`src/rtl/rename_table.sv`:
```
// rename_table: register-rename controller for the out-of-order front end.
// Keeps the speculative arch->phys map (driven onto `translation`), a
// committed map for flush rollback, and a circular free list that supplies
// the destination physical register for each renamed instruction.
// Optional feature macro: RENAME_FREE_BYPASS_EN lets an allocation take the
// register a same-cycle commit is freeing when the free list is empty.
// Default physical register count comes from the NUM_REG macro (32 if unset).

`ifndef NUM_REG
`define NUM_REG 32
`endif

module rename_table #(
    parameter int NUM_REG = `NUM_REG
) (
    input  logic                             clk,
    input  logic                             n_rst,
    input  logic                             alloc_req,
    input  logic [3:0]                       alloc_arch,
    output logic                             alloc_ready,
    output logic [$clog2(NUM_REG)-1:0]       p_reg,
    output logic [$clog2(NUM_REG)-1:0]       prev_preg,
    input  logic                             commit_valid,
    input  logic [3:0]                       commit_arch,
    input  logic [$clog2(NUM_REG)-1:0]       commit_preg,
    input  logic [$clog2(NUM_REG)-1:0]       commit_prev_preg,
    input  logic                             flush,
    output logic [$clog2(NUM_REG)-1:0]       translation [16],
    output logic [$clog2(NUM_REG-16+1)-1:0]  free_count
);

    localparam int P  = $clog2(NUM_REG);
    localparam int D  = NUM_REG - 16;      // free-list depth
    localparam int PW = $clog2(D);         // free-list pointer width
    localparam int CW = $clog2(D + 1);     // free counter width, holds 0..D

    // Map and free-list storage
    logic [P-1:0]  spec_map_q [16];
    logic [P-1:0]  spec_map_d [16];
    logic [P-1:0]  comm_map_q [16];
    logic [P-1:0]  comm_map_d [16];
    logic [P-1:0]  fl_q [D];
    logic [P-1:0]  fl_d [D];

    // head: next slot to allocate; comm_head: oldest uncommitted allocation;
    // tail: next slot a freed register is written to.
    logic [PW-1:0] head_q, head_d;
    logic [PW-1:0] comm_head_q, comm_head_d;
    logic [PW-1:0] tail_q, tail_d;
    logic [CW-1:0] count_q, count_d;

    logic          alloc_fire;

    // Pointer increment that wraps at D-1; D need not be a power of two.
    function automatic logic [PW-1:0] ptr_inc(input logic [PW-1:0] p);
        return (p == PW'(D - 1)) ? '0 : p + PW'(1);
    endfunction

    // Allocation handshake and granted register; state-only unless the bypass is built in.
    always_comb begin
        alloc_ready = (count_q != '0);
        p_reg       = fl_q[head_q];
`ifdef RENAME_FREE_BYPASS_EN
        // Empty list: hand the register being freed this cycle straight to the allocator.
        if ((count_q == '0) && commit_valid) begin
            alloc_ready = 1'b1;
            p_reg       = commit_prev_preg;
        end
`endif
    end

    assign alloc_fire = alloc_req & alloc_ready & ~flush;
    assign prev_preg  = spec_map_q[alloc_arch];
    assign free_count = count_q;

    // Decoder sees the speculative map as registered; updates show up the next cycle.
    always_comb begin
        translation = spec_map_q;
    end

    // Next-state: commit first, then either flush rollback or a speculative allocation.
    always_comb begin
        spec_map_d  = spec_map_q;
        comm_map_d  = comm_map_q;
        fl_d        = fl_q;
        head_d      = head_q;
        comm_head_d = comm_head_q;
        tail_d      = tail_q;
        count_d     = count_q;

        if (commit_valid) begin
            fl_d[tail_q]            = commit_prev_preg;
            tail_d                  = ptr_inc(tail_q);
            comm_head_d             = ptr_inc(comm_head_q);
            comm_map_d[commit_arch] = commit_preg;
        end

        if (flush) begin
            // Rollback sees the same-cycle commit; every uncommitted allocation is freed,
            // which leaves the list logically full again (tail tracks comm_head).
            spec_map_d = comm_map_d;
            head_d     = comm_head_d;
            count_d    = CW'(D);
        end else begin
            if (alloc_fire) begin
                spec_map_d[alloc_arch] = p_reg;
                head_d                 = ptr_inc(head_q);
            end
            // Alloc+commit together leaves the count unchanged (also covers the bypass case).
            case ({alloc_fire, commit_valid})
                2'b10:   count_d = count_q - CW'(1);
                2'b01:   count_d = count_q + CW'(1);
                default: count_d = count_q;
            endcase
        end
    end

    // State registers with asynchronous restore of the identity map and full free list.
    always_ff @(posedge clk or negedge n_rst) begin
        if (!n_rst) begin
            for (int i = 0; i < 16; i++) begin
                spec_map_q[i] <= P'(i);
                comm_map_q[i] <= P'(i);
            end
            for (int k = 0; k < D; k++) begin
                fl_q[k] <= P'(16 + k);
            end
            head_q      <= '0;
            comm_head_q <= '0;
            tail_q      <= '0;
            count_q     <= CW'(D);
        end else begin
            spec_map_q  <= spec_map_d;
            comm_map_q  <= comm_map_d;
            fl_q        <= fl_d;
            head_q      <= head_d;
            comm_head_q <= comm_head_d;
            tail_q      <= tail_d;
            count_q     <= count_d;
        end
    end

`ifndef SYNTHESIS
    // A commit must retire an outstanding allocation, in allocation order.
    always @(posedge clk) begin
        if (n_rst && commit_valid) begin
            assert (count_q != CW'(D));
            assert (commit_preg == fl_q[comm_head_q]);
        end
    end
`endif

endmodule
```
`config.mk`:
```
export PLATFORM = asap7
export DESIGN_NAME = rename_table
export DESIGN_NICKNAME = d
export VERILOG_FILES = /design/src/rtl/rename_table.sv
export SDC_FILE = /design/constraint.sdc
export NUM_CORES = 1
export LEC_CHECK = 0
export BUFFER_PORTS_ARGS = -buffer_cell BUFx2_ASAP7_75t_R
export CAP_MARGIN = 20
export CELL_PAD_IN_SITES_DETAIL_PLACEMENT = 1
export CELL_PAD_IN_SITES_GLOBAL_PLACEMENT = 2
export CORE_ASPECT_RATIO = 0.8
export CORE_MARGIN = 1.5
export CORE_UTILIZATION = 42
export CORNER = BC
export CTS_CLUSTER_DIAMETER = 50
export DETAILED_ROUTE_END_ITERATION = 10
export GPL_TIMING_DRIVEN = 1
export PLACE_DENSITY = 0.84
export SLEW_MARGIN = 20
export SYNTH_ARGS = -nofsm -noshare
export SYNTH_HDL_FRONTEND = slang
export SYNTH_SLANG_ARGS = --single-unit
```
`constraint.sdc`:
```
# times in ps, capacitances in fF
create_clock -name clk -period 339 [get_ports clk]
set_clock_uncertainty 20 [all_clocks]
set_input_delay 33.9 -clock clk [delete_from_list [all_inputs] [get_ports clk]]
set_output_delay 33.9 -clock clk [all_outputs]
set_load 0.5 [all_outputs]
```
==> flow_summary.toml, run 1 <==
[floorplan]
boundaryPins = 119
chipWidth_um = 26.9
coreArea_um2 = 451
dieArea_um2 = 594
initial_core_util_pct = 42.5
row_count = 70
die_h_um = 22.1

[timing]
fmax_mhz = 2990
worst_pin_slew_ps = 206
setup_tns_ps = 0
slew_headroom_pct = 35.5
setup_viol = 0
fin_crit_ps = 335
period_share_pct = 98.7
hold_viol_final = 0
rsz0062_at_grt = "true"
whs_ps = 2.31
slew_violations = 0
setup_slack_ps = 4.39

[synthesis]
yosysWarnings = 1
seq_area_frac_synth_pct = 50.8
synthesis.instances = 1262
synth_compound_area_share_pct = 23.4
synthAdderAreaFrac_pct = 0.213
synth-seq-cells = 257
syn_area_per_cell_um2 = 0.152
synth_comb_area_leader = "compound AO/OA/AOI/OAI gates"
syn_area_um2 = 192
synth_cell_type_count = 30
synth-simple-area-share_pct = 17.7
synth_xor_area_share_pct = 0.920

[place]
portBuffers = 118
post-place-ws_ps = 39.0
place.gp.congestion = 0.581
dp.final_hpwl_um = 3620

[power]
ir_drop_mv = 5.45
powerDensity_nw_per_um2 = 20900
power_w = 0.00460
leakage_nw = 101

[route]
drc = 0
antenna_left = 0
vias = 14600
vias_per_cell = 8.18
drtIter0Drc = 432
wl_per_cell_um = 3.02
wl_um = 5370
dr.pass1.iters = 4

[grt]
overflow = 0
grt_usage_pct = 10.6
grt_max_degree = 101
grt_pass1_vias = 12500
grt_pass1_wl_um = 7840

[cts]
cts_sinks = 257
clock_latency_ps = 65
clockBufferDepth = 3
numCtsBuffers = 15
clk_pin_slew_ps = 16
cts-htree-levels = 1
cts_tree = "built"
root_buffer = "BUFx8"

[cells_and_area]
antenna_cells = 0
multi_input_area_um2 = 80.9
nets = 1658
drive_above_1_share_pct = 30.9
num-fill-cells = 2907
regArea_um2 = 97.4
areaGrowthSynthToFinish_pct = 14.4

[worst_hold_path]
worstHoldPathType = "in -> reg"
hp-start = "commit_preg[0]"

[worst_setup_path]
worstReg2RegStart = "head_q[0]$_DFFE_PN0P_"
worstPathRequired_ps = 285
critical_path_class = "reg -> out"
critical_path_arrival_ps = 281
path_max_fanout = 54
critPathLaunch = "head_q[0]$_DFFE_PN0P_"
crit_path_end_kind = "output port"
start_kind = "flip-flop"

[outcome]
outcome = "finished clean"

[job]
cap_viol_max_count = 0
## cell usage after synthesis
cell | count | area share [%]
AND3x1 | 23 | 1.0
OA21x2 | 120 | 6.4
OR3x1 | 24 | 1.1
OR4x1 | 20 | 1.1
DFFASRHQNx1 | 257 | 51
INVx2 | 1 | 0.030
AO222x2 | 75 | 6.8
AOI21x1 | 16 | 0.97
OA211x2 | 72 | 4.4
AND4x1 | 9 | 0.48
NAND2x1 | 199 | 9.1
AO21x1 | 95 | 4.3
BUFx6f | 4 | 0.30
INVx1 | 146 | 3.3
OR2x2 | 4 | 0.18
TIEHIx1 | 1 | 0.023
OAI21x1 | 1 | 0.061
XOR2x2 | 2 | 0.17
BUFx12f | 4 | 0.55
BUFx3 | 3 | 0.14
BUFx2 | 69 | 2.6
AND5x1 | 2 | 0.12
AND2x2 | 18 | 0.82
NOR2x1 | 71 | 3.2
AND4x2 | 4 | 0.24
AO22x1 | 5 | 0.34
AO21x2 | 1 | 0.053
FAx1 | 2 | 0.21
XNOR2x2 | 9 | 0.75
OR5x1 | 5 | 0.30
## path summary, 6_finish.rpt
check | cells after the start | endpoint | slack [ps]
worst min-delay path | 3 | comm_map_q[50]$_DFF_PN1_ | 2
worst max-delay path | 6 | p_reg[2] | 4
worst min register to register | 2 | comm_map_q[1]$_DFF_PN1_ | 26
min in group asynchronous | 5 | comm_map_q[9]$_DFF_PN0_ | 4
max in group asynchronous | 5 | translation[70]$_DFFE_PN1P_ | 166
worst max register to register | 8 | translation[52]$_DFFE_PN1P_ | 31
## final cells by class
cell class,instances,share of cell area (%)
clock buffers,20,2.25
repair buffers,178,6.46
well taps,140,1.86
multi-input cells,777,36.9
tie cells,257,5.12
clock inverters,3,0.0997
inverters,147,2.94
flip-flops and latches,257,44.4
## layer usage
| metal | wire length, µm | global-route usage (%) | vias up |
|---|---|---|---|
| M5 | 129 | 1.67 | 0 |
| M6 | 0 | 0 | 0 |
| M3 | 2440 | 20.0 | 1127 |
| M4 | 657 | 2.84 | 118 |
| M7 | 0 | 0 | - |
| M2 | 2140 | 27.5 | 8445 |
| M1 | - | - | 4864 |
## worst max-delay path, cell delays in order (launching register included)
cell and delay (ps):
DFFASRHQNx1 48, BUFx8 29, NAND2x1 24, OA211x2 22, OR4x1 14, AND4x2 32
BUFx2 18
## cells in the final DEF, fill, tap and decap left out
cell type | synthesis | routed
DFFASRHQNx1 | 257 | 257
TIEHIx1 | 1 | 257
NAND2x1 | 199 | 199
BUFx2 | 69 | 153
INVx1 | 146 | 146
OA21x2 | 120 | 120
AO21x1 | 95 | 95
AO222x2 | 75 | 75
OA211x2 | 72 | 72
NOR2x1 | 71 | 71
OR3x1 | 24 | 24
AND3x1 | 23 | 23
OR4x1 | 20 | 20
AND2x2 | 18 | 18
BUFx3 | 3 | 18
AOI21x1 | 16 | 16
BUFx16f | 0 | 13
AND4x1 | 9 | 9
XNOR2x2 | 9 | 9
BUFx6f | 4 | 8
BUFx8 | 0 | 6
OR5x1 | 5 | 5
AO22x1 | 5 | 5
AND4x2 | 4 | 4
OR2x2 | 4 | 4
INVx3 | 0 | 3
AND5x1 | 2 | 2
XOR2x2 | 2 | 2
FAx1 | 2 | 2
INVx2 | 1 | 1
AO21x2 | 1 | 1
OAI21x1 | 1 | 1
## registers in the layout (all words and copies together), names as in the netlist
| signal | cells |
|---|---|
| comm_head_q | 4 |
| comm_map_q | 80 |
| fl_q | 80 |
| free_count | 5 |
| head_q | 4 |
| tail_q | 4 |
| translation | 80 |
## stage by stage
stage                     util (%)  cell area [µm²]  std cells
after CTS                     48.6              219       1778
after detailed placement      46.8              211       1717
final                         48.6              219       1779
after global routing          48.6              219       1779
after global placement        46.8              211       1717
after floorplan                  -              203       1518
## power by group
part           internal, W  total (W)  switching (W)
Clock             0.000405   0.000804       0.000399
Sequential         0.00158    0.00184       0.000256
Combinational     0.000953    0.00195        0.00100
## kinds of logic after synthesis
logic type,Yosys count
other,1
adder cells (fa/ha/maj),2
XOR/XNOR,11
AO/OA/AOI/OAI,385
flip-flops,257
buffers and inverters,227
AND/OR/NAND/NOR,379
## repair_timing
action                     in CTS  in global routing
hold buffers                   33                  0
setup endpoints to repair       5                  1
resized for setup               1                  0
pin swaps                       4                  0
setup buffers                   5                  0
hold endpoints to repair      221                  0
(Power assumes the default switching activity.)
==> inputs of run 2 (changes only) <==
- CORE_UTILIZATION: 42 -> 38
- PLACE_DENSITY: 0.84 -> 0.8
- clock period: 339 -> 270 ps (I/O delays scaled with it)
==> run 2 against run 1 <==
The run now ends with negative setup slack unresolved; critical endpoint is now p_reg[1]; flip-flop and latch count stayed put; final area is 3.2% higher; largest cell class unchanged; wire length is 5.6% higher; sequential power is 25% higher; global-route usage is 0.34 points lower.
==> flow_summary.toml, run 2 (synthesis gave the netlist of run 1 again) <==
[route]
vias = 14800
dr.pass1.iters = 4
wl_per_cell_um = 3.07
drc = 0
drtIter0Drc = 504
wl_um = 5660
vias_per_cell = 8.04
antenna_left = 0

[worst_setup_path]
crit_buf_inv = 4
crit_slowest_cell = "DFFASRHQNx1"
ff2ff_setup_slack_ps = -10
start_kind = "flip-flop"
worstReg2RegStart = "head_q[0]$_DFFE_PN0P_"
path_max_fanout = 8
crit_family = "buffers and inverters"
cp_num_cells = 8
critPathMostFrequentCell = "BUFx3"
cp-endpoint = "p_reg[1]"
crit_path_end_kind = "output port"
regToRegEndpoint = "translation[23]$_DFFE_PN1P_"
critical_path_arrival_ps = 266
critPathLaunch = "head_q[0]$_DFFE_PN0P_"
worstPathRequired_ps = 223
reg2reg_depth = 10
cpPeakStageDelay_ps = 46
critical_path_class = "reg -> out"
path_cells = "BUFx6f > INVx1 > BUFx3 > NAND2x1 > AND4x1 > OR4x1 > AO21x2 > BUFx3"

[floorplan]
boundaryPins = 119
die_h_um = 23.1
chipWidth_um = 28.1
coreArea_um2 = 494
dieArea_um2 = 649
row_count = 73
initial_core_util_pct = 38.8

[timing]
setup_viol = 35
setup_slack_ps = -42.5
period_share_pct = 116
slew_headroom_pct = 44.5
fmax_mhz = 3200
worst_pin_slew_ps = 178
rsz0062_at_grt = "true"
setup_tns_ps = -381
slew_violations = 0
hold_viol_final = 0
fin_crit_ps = 313

[cts]
numCtsBuffers = 15
root_buffer = "BUFx8"
clock_latency_ps = 65
clk_pin_slew_ps = 17
cts_sinks = 257
cts-htree-levels = 1
clockBufferDepth = 3
cts_tree = "built"

[cells_and_area]
nets = 1714
final_cell_mix = "DFFASRHQNx1 (257), TIEHIx1 (257), NAND2x1 (196)"
final_area_um2 = 227
num-fill-cells = 3061
antenna_cells = 0
areaGrowthSynthToFinish_pct = 18.1
drive_above_1_share_pct = 33.6

[grt]
overflow = 0
grt_usage_pct = 10.3
grt_pass1_wl_um = 8280
grt_max_degree = 74
grt_pass1_vias = 13000

[place]
postPlaceCellArea_um2 = 215
dp.final_hpwl_um = 3840
portBuffers = 118
place.gp.congestion = 0.579

[power]
leakage_nw = 107
ir_drop_mv = 7.97
powerDensity_nw_per_um2 = 27000

[outcome]
violations = "negative setup slack"
outcome = "complete, but fails checks"

[worst_hold_path]
worstHoldPathType = "in -> reg"

[job]
cap_viol_max_count = 0
-- run 2: cell count changes in the layout (fill, tap and decap cells not counted), sizes merged --
cell,delta
BUF,+58
-- run 2: stage by stage --
stage          setup slack (ps)  power (W)  std cells  hold WS (ps)  utilization (%)
4_1_cts                   -41.3    0.00611       1842       0.00520             45.8
2_1_floorplan             -16.0    0.00427       1518         -18.8                -
3_3_place_gp               4.59    0.00487       1761          13.9             43.6
5_1_grt                   -47.7    0.00631       1843          1.63             45.9
6_report                  -42.5    0.00613       1843          1.88             45.9
3_5_place_dp               2.53    0.00489       1761          12.2             43.6
-- run 2: worst min-delay path by stage --
stage,from,endpoint,depth (start not counted)
after floorplan,n_rst,comm_map_q[0]$_DFF_PN1_,0
after global placement,n_rst,comm_map_q[51]$_DFF_PN0_,1
after detailed placement,n_rst,translation[53]$_DFFE_PN0P_,1
after CTS,commit_arch[0],comm_map_q[59]$_DFF_PN0_,4
after global routing,commit_prev_preg[2],fl_q[42]$_DFFE_PN1P_,6
final,commit_prev_preg[0],fl_q[50]$_DFFE_PN1P_,4
-- run 2: metal layers --
layer  vias to the layer above  GRT usage (%)  wire (µm)  part of all wire [%]
M4                         121           2.73        661                    12
M3                        1036           19.3       2580                    46
M7                           -              0          0                     0
M1                        4978              -          -                     -
M2                        8674           27.0       2310                    41
M5                           0           1.36        115                   2.0
M6                           0              0          0                     0
-- run 2: repair_timing --
item,CTS,global route
resized for setup,25,14
hold endpoints to repair,356,0
cloned,2,1
setup buffers,9,3
setup endpoints to repair,6,39
pin swaps,7,7
hold buffers,47,0
-- run 2: worst reg2reg max path, stage by stage (launching register included) --
cell	delay, ps
DFFASRHQNx1	46
BUFx6f	20
BUFx12f	24
BUFx12f	14
NAND2x2	10
OA211x2	20
OR3x1	14
AND4x2	32
BUFx3	23
BUFx6f	18
AO222x2	22
-- run 2: power by group --
group	total [W]	switching, W	internal, W
Sequential	0.00230	0.000315	0.00199
Combinational	0.00276	0.00133	0.00142
Clock	0.00107	0.000511	0.000558
Total	0.00613	0.00216	0.00397
-- run 2: area by class of cell --
cell class                 instances  area [µm²]  area share [%]
clock buffer                      22        5.41            2.39
clock inverter                     3       0.219          0.0965
inverter                         147        6.46            2.85
multi-input combinational        777        81.3            35.9
sequential                       257        97.4            43.0
tap                              146        4.26            1.88
tie                              257        11.2            4.96
timing repair buffer             234        20.2            8.91
==> inputs of run 3 (changes only) <==
- ABC_AREA: not set -> 1
- CTS_CLUSTER_SIZE: not set -> 8
==> run 3 against run 2 <==
The run still ends with negative setup slack unresolved; first-iteration DRC count down 29%; combinational power up 16%; register-to-register slack better by 19 ps; largest cell class is now multi-input gates.
==> flow_summary.toml, run 3 <==
[synthesis]
synth-seq-cells = 257
yosys.area.top_type = "DFFASRHQNx1"
syn_area_per_cell_um2 = 0.146
yosysMostFrequentCell = "DFFASRHQNx1"
seq_area_frac_synth_pct = 45.7
synth_top_area_share_pct = 45.7
syn_area_um2 = 213
synthTopCellsByCount = "DFFASRHQNx1 (257), AOI21x1 (198), OAI21x1 (132)"
ys.flop_type = "DFFASRHQNx1"
synthesis.instances = 1466
synth_cell_type_count = 32
async_flop_share_pct = 100
yosysWarnings = 1
synth_area_leaders = "DFFASRHQNx1 (46%), AOI21x1 (11%), OAI21x1 (7.2%)"

[timing]
period_share_pct = 113
fmax_mhz = 3270
fin_crit_ps = 306
slew_headroom_pct = 50.6
setup_viol = 5
rsz0062_at_grt = "true"
hold_viol_final = 0
slew_violations = 0
setup_slack_ps = -35.5
worst_pin_slew_ps = 158

[floorplan]
row_count = 78
coreArea_um2 = 557
dieArea_um2 = 713
chipWidth_um = 29.5
boundaryPins = 119
initial_core_util_pct = 38.3
die_h_um = 24.2

[cells_and_area]
fin_cells = 2127
final_cell_mix = "DFFASRHQNx1 (257), TIEHIx1 (257), AOI21x1 (198)"
antenna_cells = 0
drive_above_1_share_pct = 27.1
num-fill-cells = 3558
areaGrowthSynthToFinish_pct = 20.7
final_area_um2 = 257
nets = 1953

[route]
dr.pass1.iters = 4
wl_um = 6430
wl_per_cell_um = 3.02
antenna_left = 0
m4_wirelength_um = 764
wl_m2_um = 2570
vias = 16300
vias_per_cell = 7.67
wl_m3_um = 2940
drc = 0
drtIter0Drc = 356

[worst_setup_path]
crit_slowest_cell = "DFFASRHQNx1"
cpPeakStageDelay_ps = 50
reg2reg_depth = 9
critical_path_class = "reg -> out"
critPathMostFrequentCell = "NOR2x1"
crit_path_end_kind = "output port"
path_max_fanout = 10
path_cells = "NOR2x1 > BUFx6f > AOI21x1 > OAI21x1 > NOR2x1 > NOR2x2 > OR2x2 > BUFx3"
critical_path_arrival_ps = 259
worstPathRequired_ps = 223
start_kind = "flip-flop"

[place]
post-place-ws_ps = 9.12
dp.final_hpwl_um = 4350
place.gp.congestion = 0.582
portBuffers = 118
dp_cells = 2000
postPlaceCellArea_um2 = 237

[power]
ir_drop_mv = 8.80
powerDensity_nw_per_um2 = 29200
leakage_nw = 127

[cts]
clk_pin_slew_ps = 8
cts_tree = "built"
clockBufferDepth = 3
cts_sinks = 257
clock_latency_ps = 71
numCtsBuffers = 38
root_buffer = "BUFx8"
cts-htree-levels = 2

[grt]
grt_pass1_vias = 14600
grt_max_degree = 46
m4_usage_pct = 3.10
grt_usage_pct = 10.7
use_m3_pct = 20.1
grt_util_m2_pct = 27.7
busiest_layer = "M2"
overflow = 0
grt_pass1_wl_um = 9370

[outcome]
violations = "negative setup slack"
outcome = "complete, but fails checks"

[worst_hold_path]
worstHoldPathType = "in -> reg"
hold_depth = 4

[job]
cap_viol_max_count = 0
[run 3: cell count changes in the layout (fill, tap and decap cells not counted), sizes merged, moves of 26 or more]
| cell | previous run | this run |
|---|---|---|
| AOI21 | 16 | 198 |
| OAI21 | 1 | 132 |
| AND2 | 18 | 106 |
| AO222 | 75 | 0 |
| NAND2 | 199 | 125 |
| OA211 | 72 | 0 |
| NOR2 | 71 | 118 |
| OA21 | 120 | 75 |
| BUF | 256 | 297 |
| AO21 | 96 | 122 |
[run 3: worst paths after layout]
kind / slack, ps / startpoint / to
setup / recovery: -36 / head_q[0]$_DFFE_PN0P_ / p_reg[1]
hold / removal: 0.6 / commit_prev_preg[4] / fl_q[24]$_DFFE_PN1P_
max in group asynchronous: 89 / n_rst / comm_map_q[70]$_DFF_PN1_
min in group asynchronous: 9 / n_rst / fl_q[5]$_DFFE_PN0P_
setup reg to reg: 9 / free_count[4]$_DFFE_PN1P_ / translation[26]$_DFFE_PN1P_
hold reg to reg: 18 / comm_map_q[62]$_DFF_PN0_ / comm_map_q[62]$_DFF_PN0_
[run 3: kinds of logic (layout without fill, tap and decap cells)]
logic type	count (synthesis)	count (layout)	synth area share (%)
AO/OA/AOI/OAI	582	582	30.3
AND/OR/NAND/NOR	399	399	17.1
flip-flops	257	257	45.7
buffers and inverters	215	424	5.98
XOR/XNOR	10	10	0.752
adder cells (fa/ha/maj)	2	2	0.191
other	1	257	0.0205
[run 3: area by class of cell]
cell class	instances	area, µm²	share of cell area [%]
Multi-Input combinational cell	993	103	40.1
Sequential cell	257	97.4	37.8
Timing Repair Buffer	257	21.6	8.38
Clock buffer	40	11.9	4.60
Tie cell	257	11.2	4.37
Tap cell	196	5.72	2.22
Inverter	124	5.60	2.17
Clock inverter	3	0.860	0.334
[run 3: power breakdown]
group,switching (W),internal (W)
registers,0.000358,0.00203
clock network,0.000686,0.00125
logic,0.00185,0.00135
total,0.00289,0.00462
[run 3: worst max-delay path, delay by kind of cell (launching register included)]
family / cells / cell delay [ps]
DFF: 1 / 50
AOI/OAI and AO/OA: 2 / 26
and+or+nand+nor: 4 / 67
buffers and inverters: 2 / 36
[run 3: per-layer routing]
layer	share of wire (%)	vias up
M1	-	5533
M3	46	1108
M4	12	167
M2	40	9512
M7	0	-
M6	0	0
M5	2.3	0
[run 3: timing repair]
item | in CTS | in global routing
hold buffers | 62 | 0
setup buffers | 6 | 11
cloned | 5 | 0
hold endpoints to repair | 452 | 0
gates resized for setup | 27 | 4
endpoints found under the setup margin | 5 | 7
pin swaps | 18 | 14
[run 3: per-stage QoR]
step,power (W),TNS [ps],utilization [%],hold WS [ps]
finish,0.00751,-170,46.2,0.628
global route,0.00773,-206,46.2,-0.267
CTS,0.00745,-173,46.0,0.103
detailed placement,0.00537,0,42.6,10.8
global placement,0.00535,0,42.6,10.6
floorplan,0.00465,0,-,-18.8
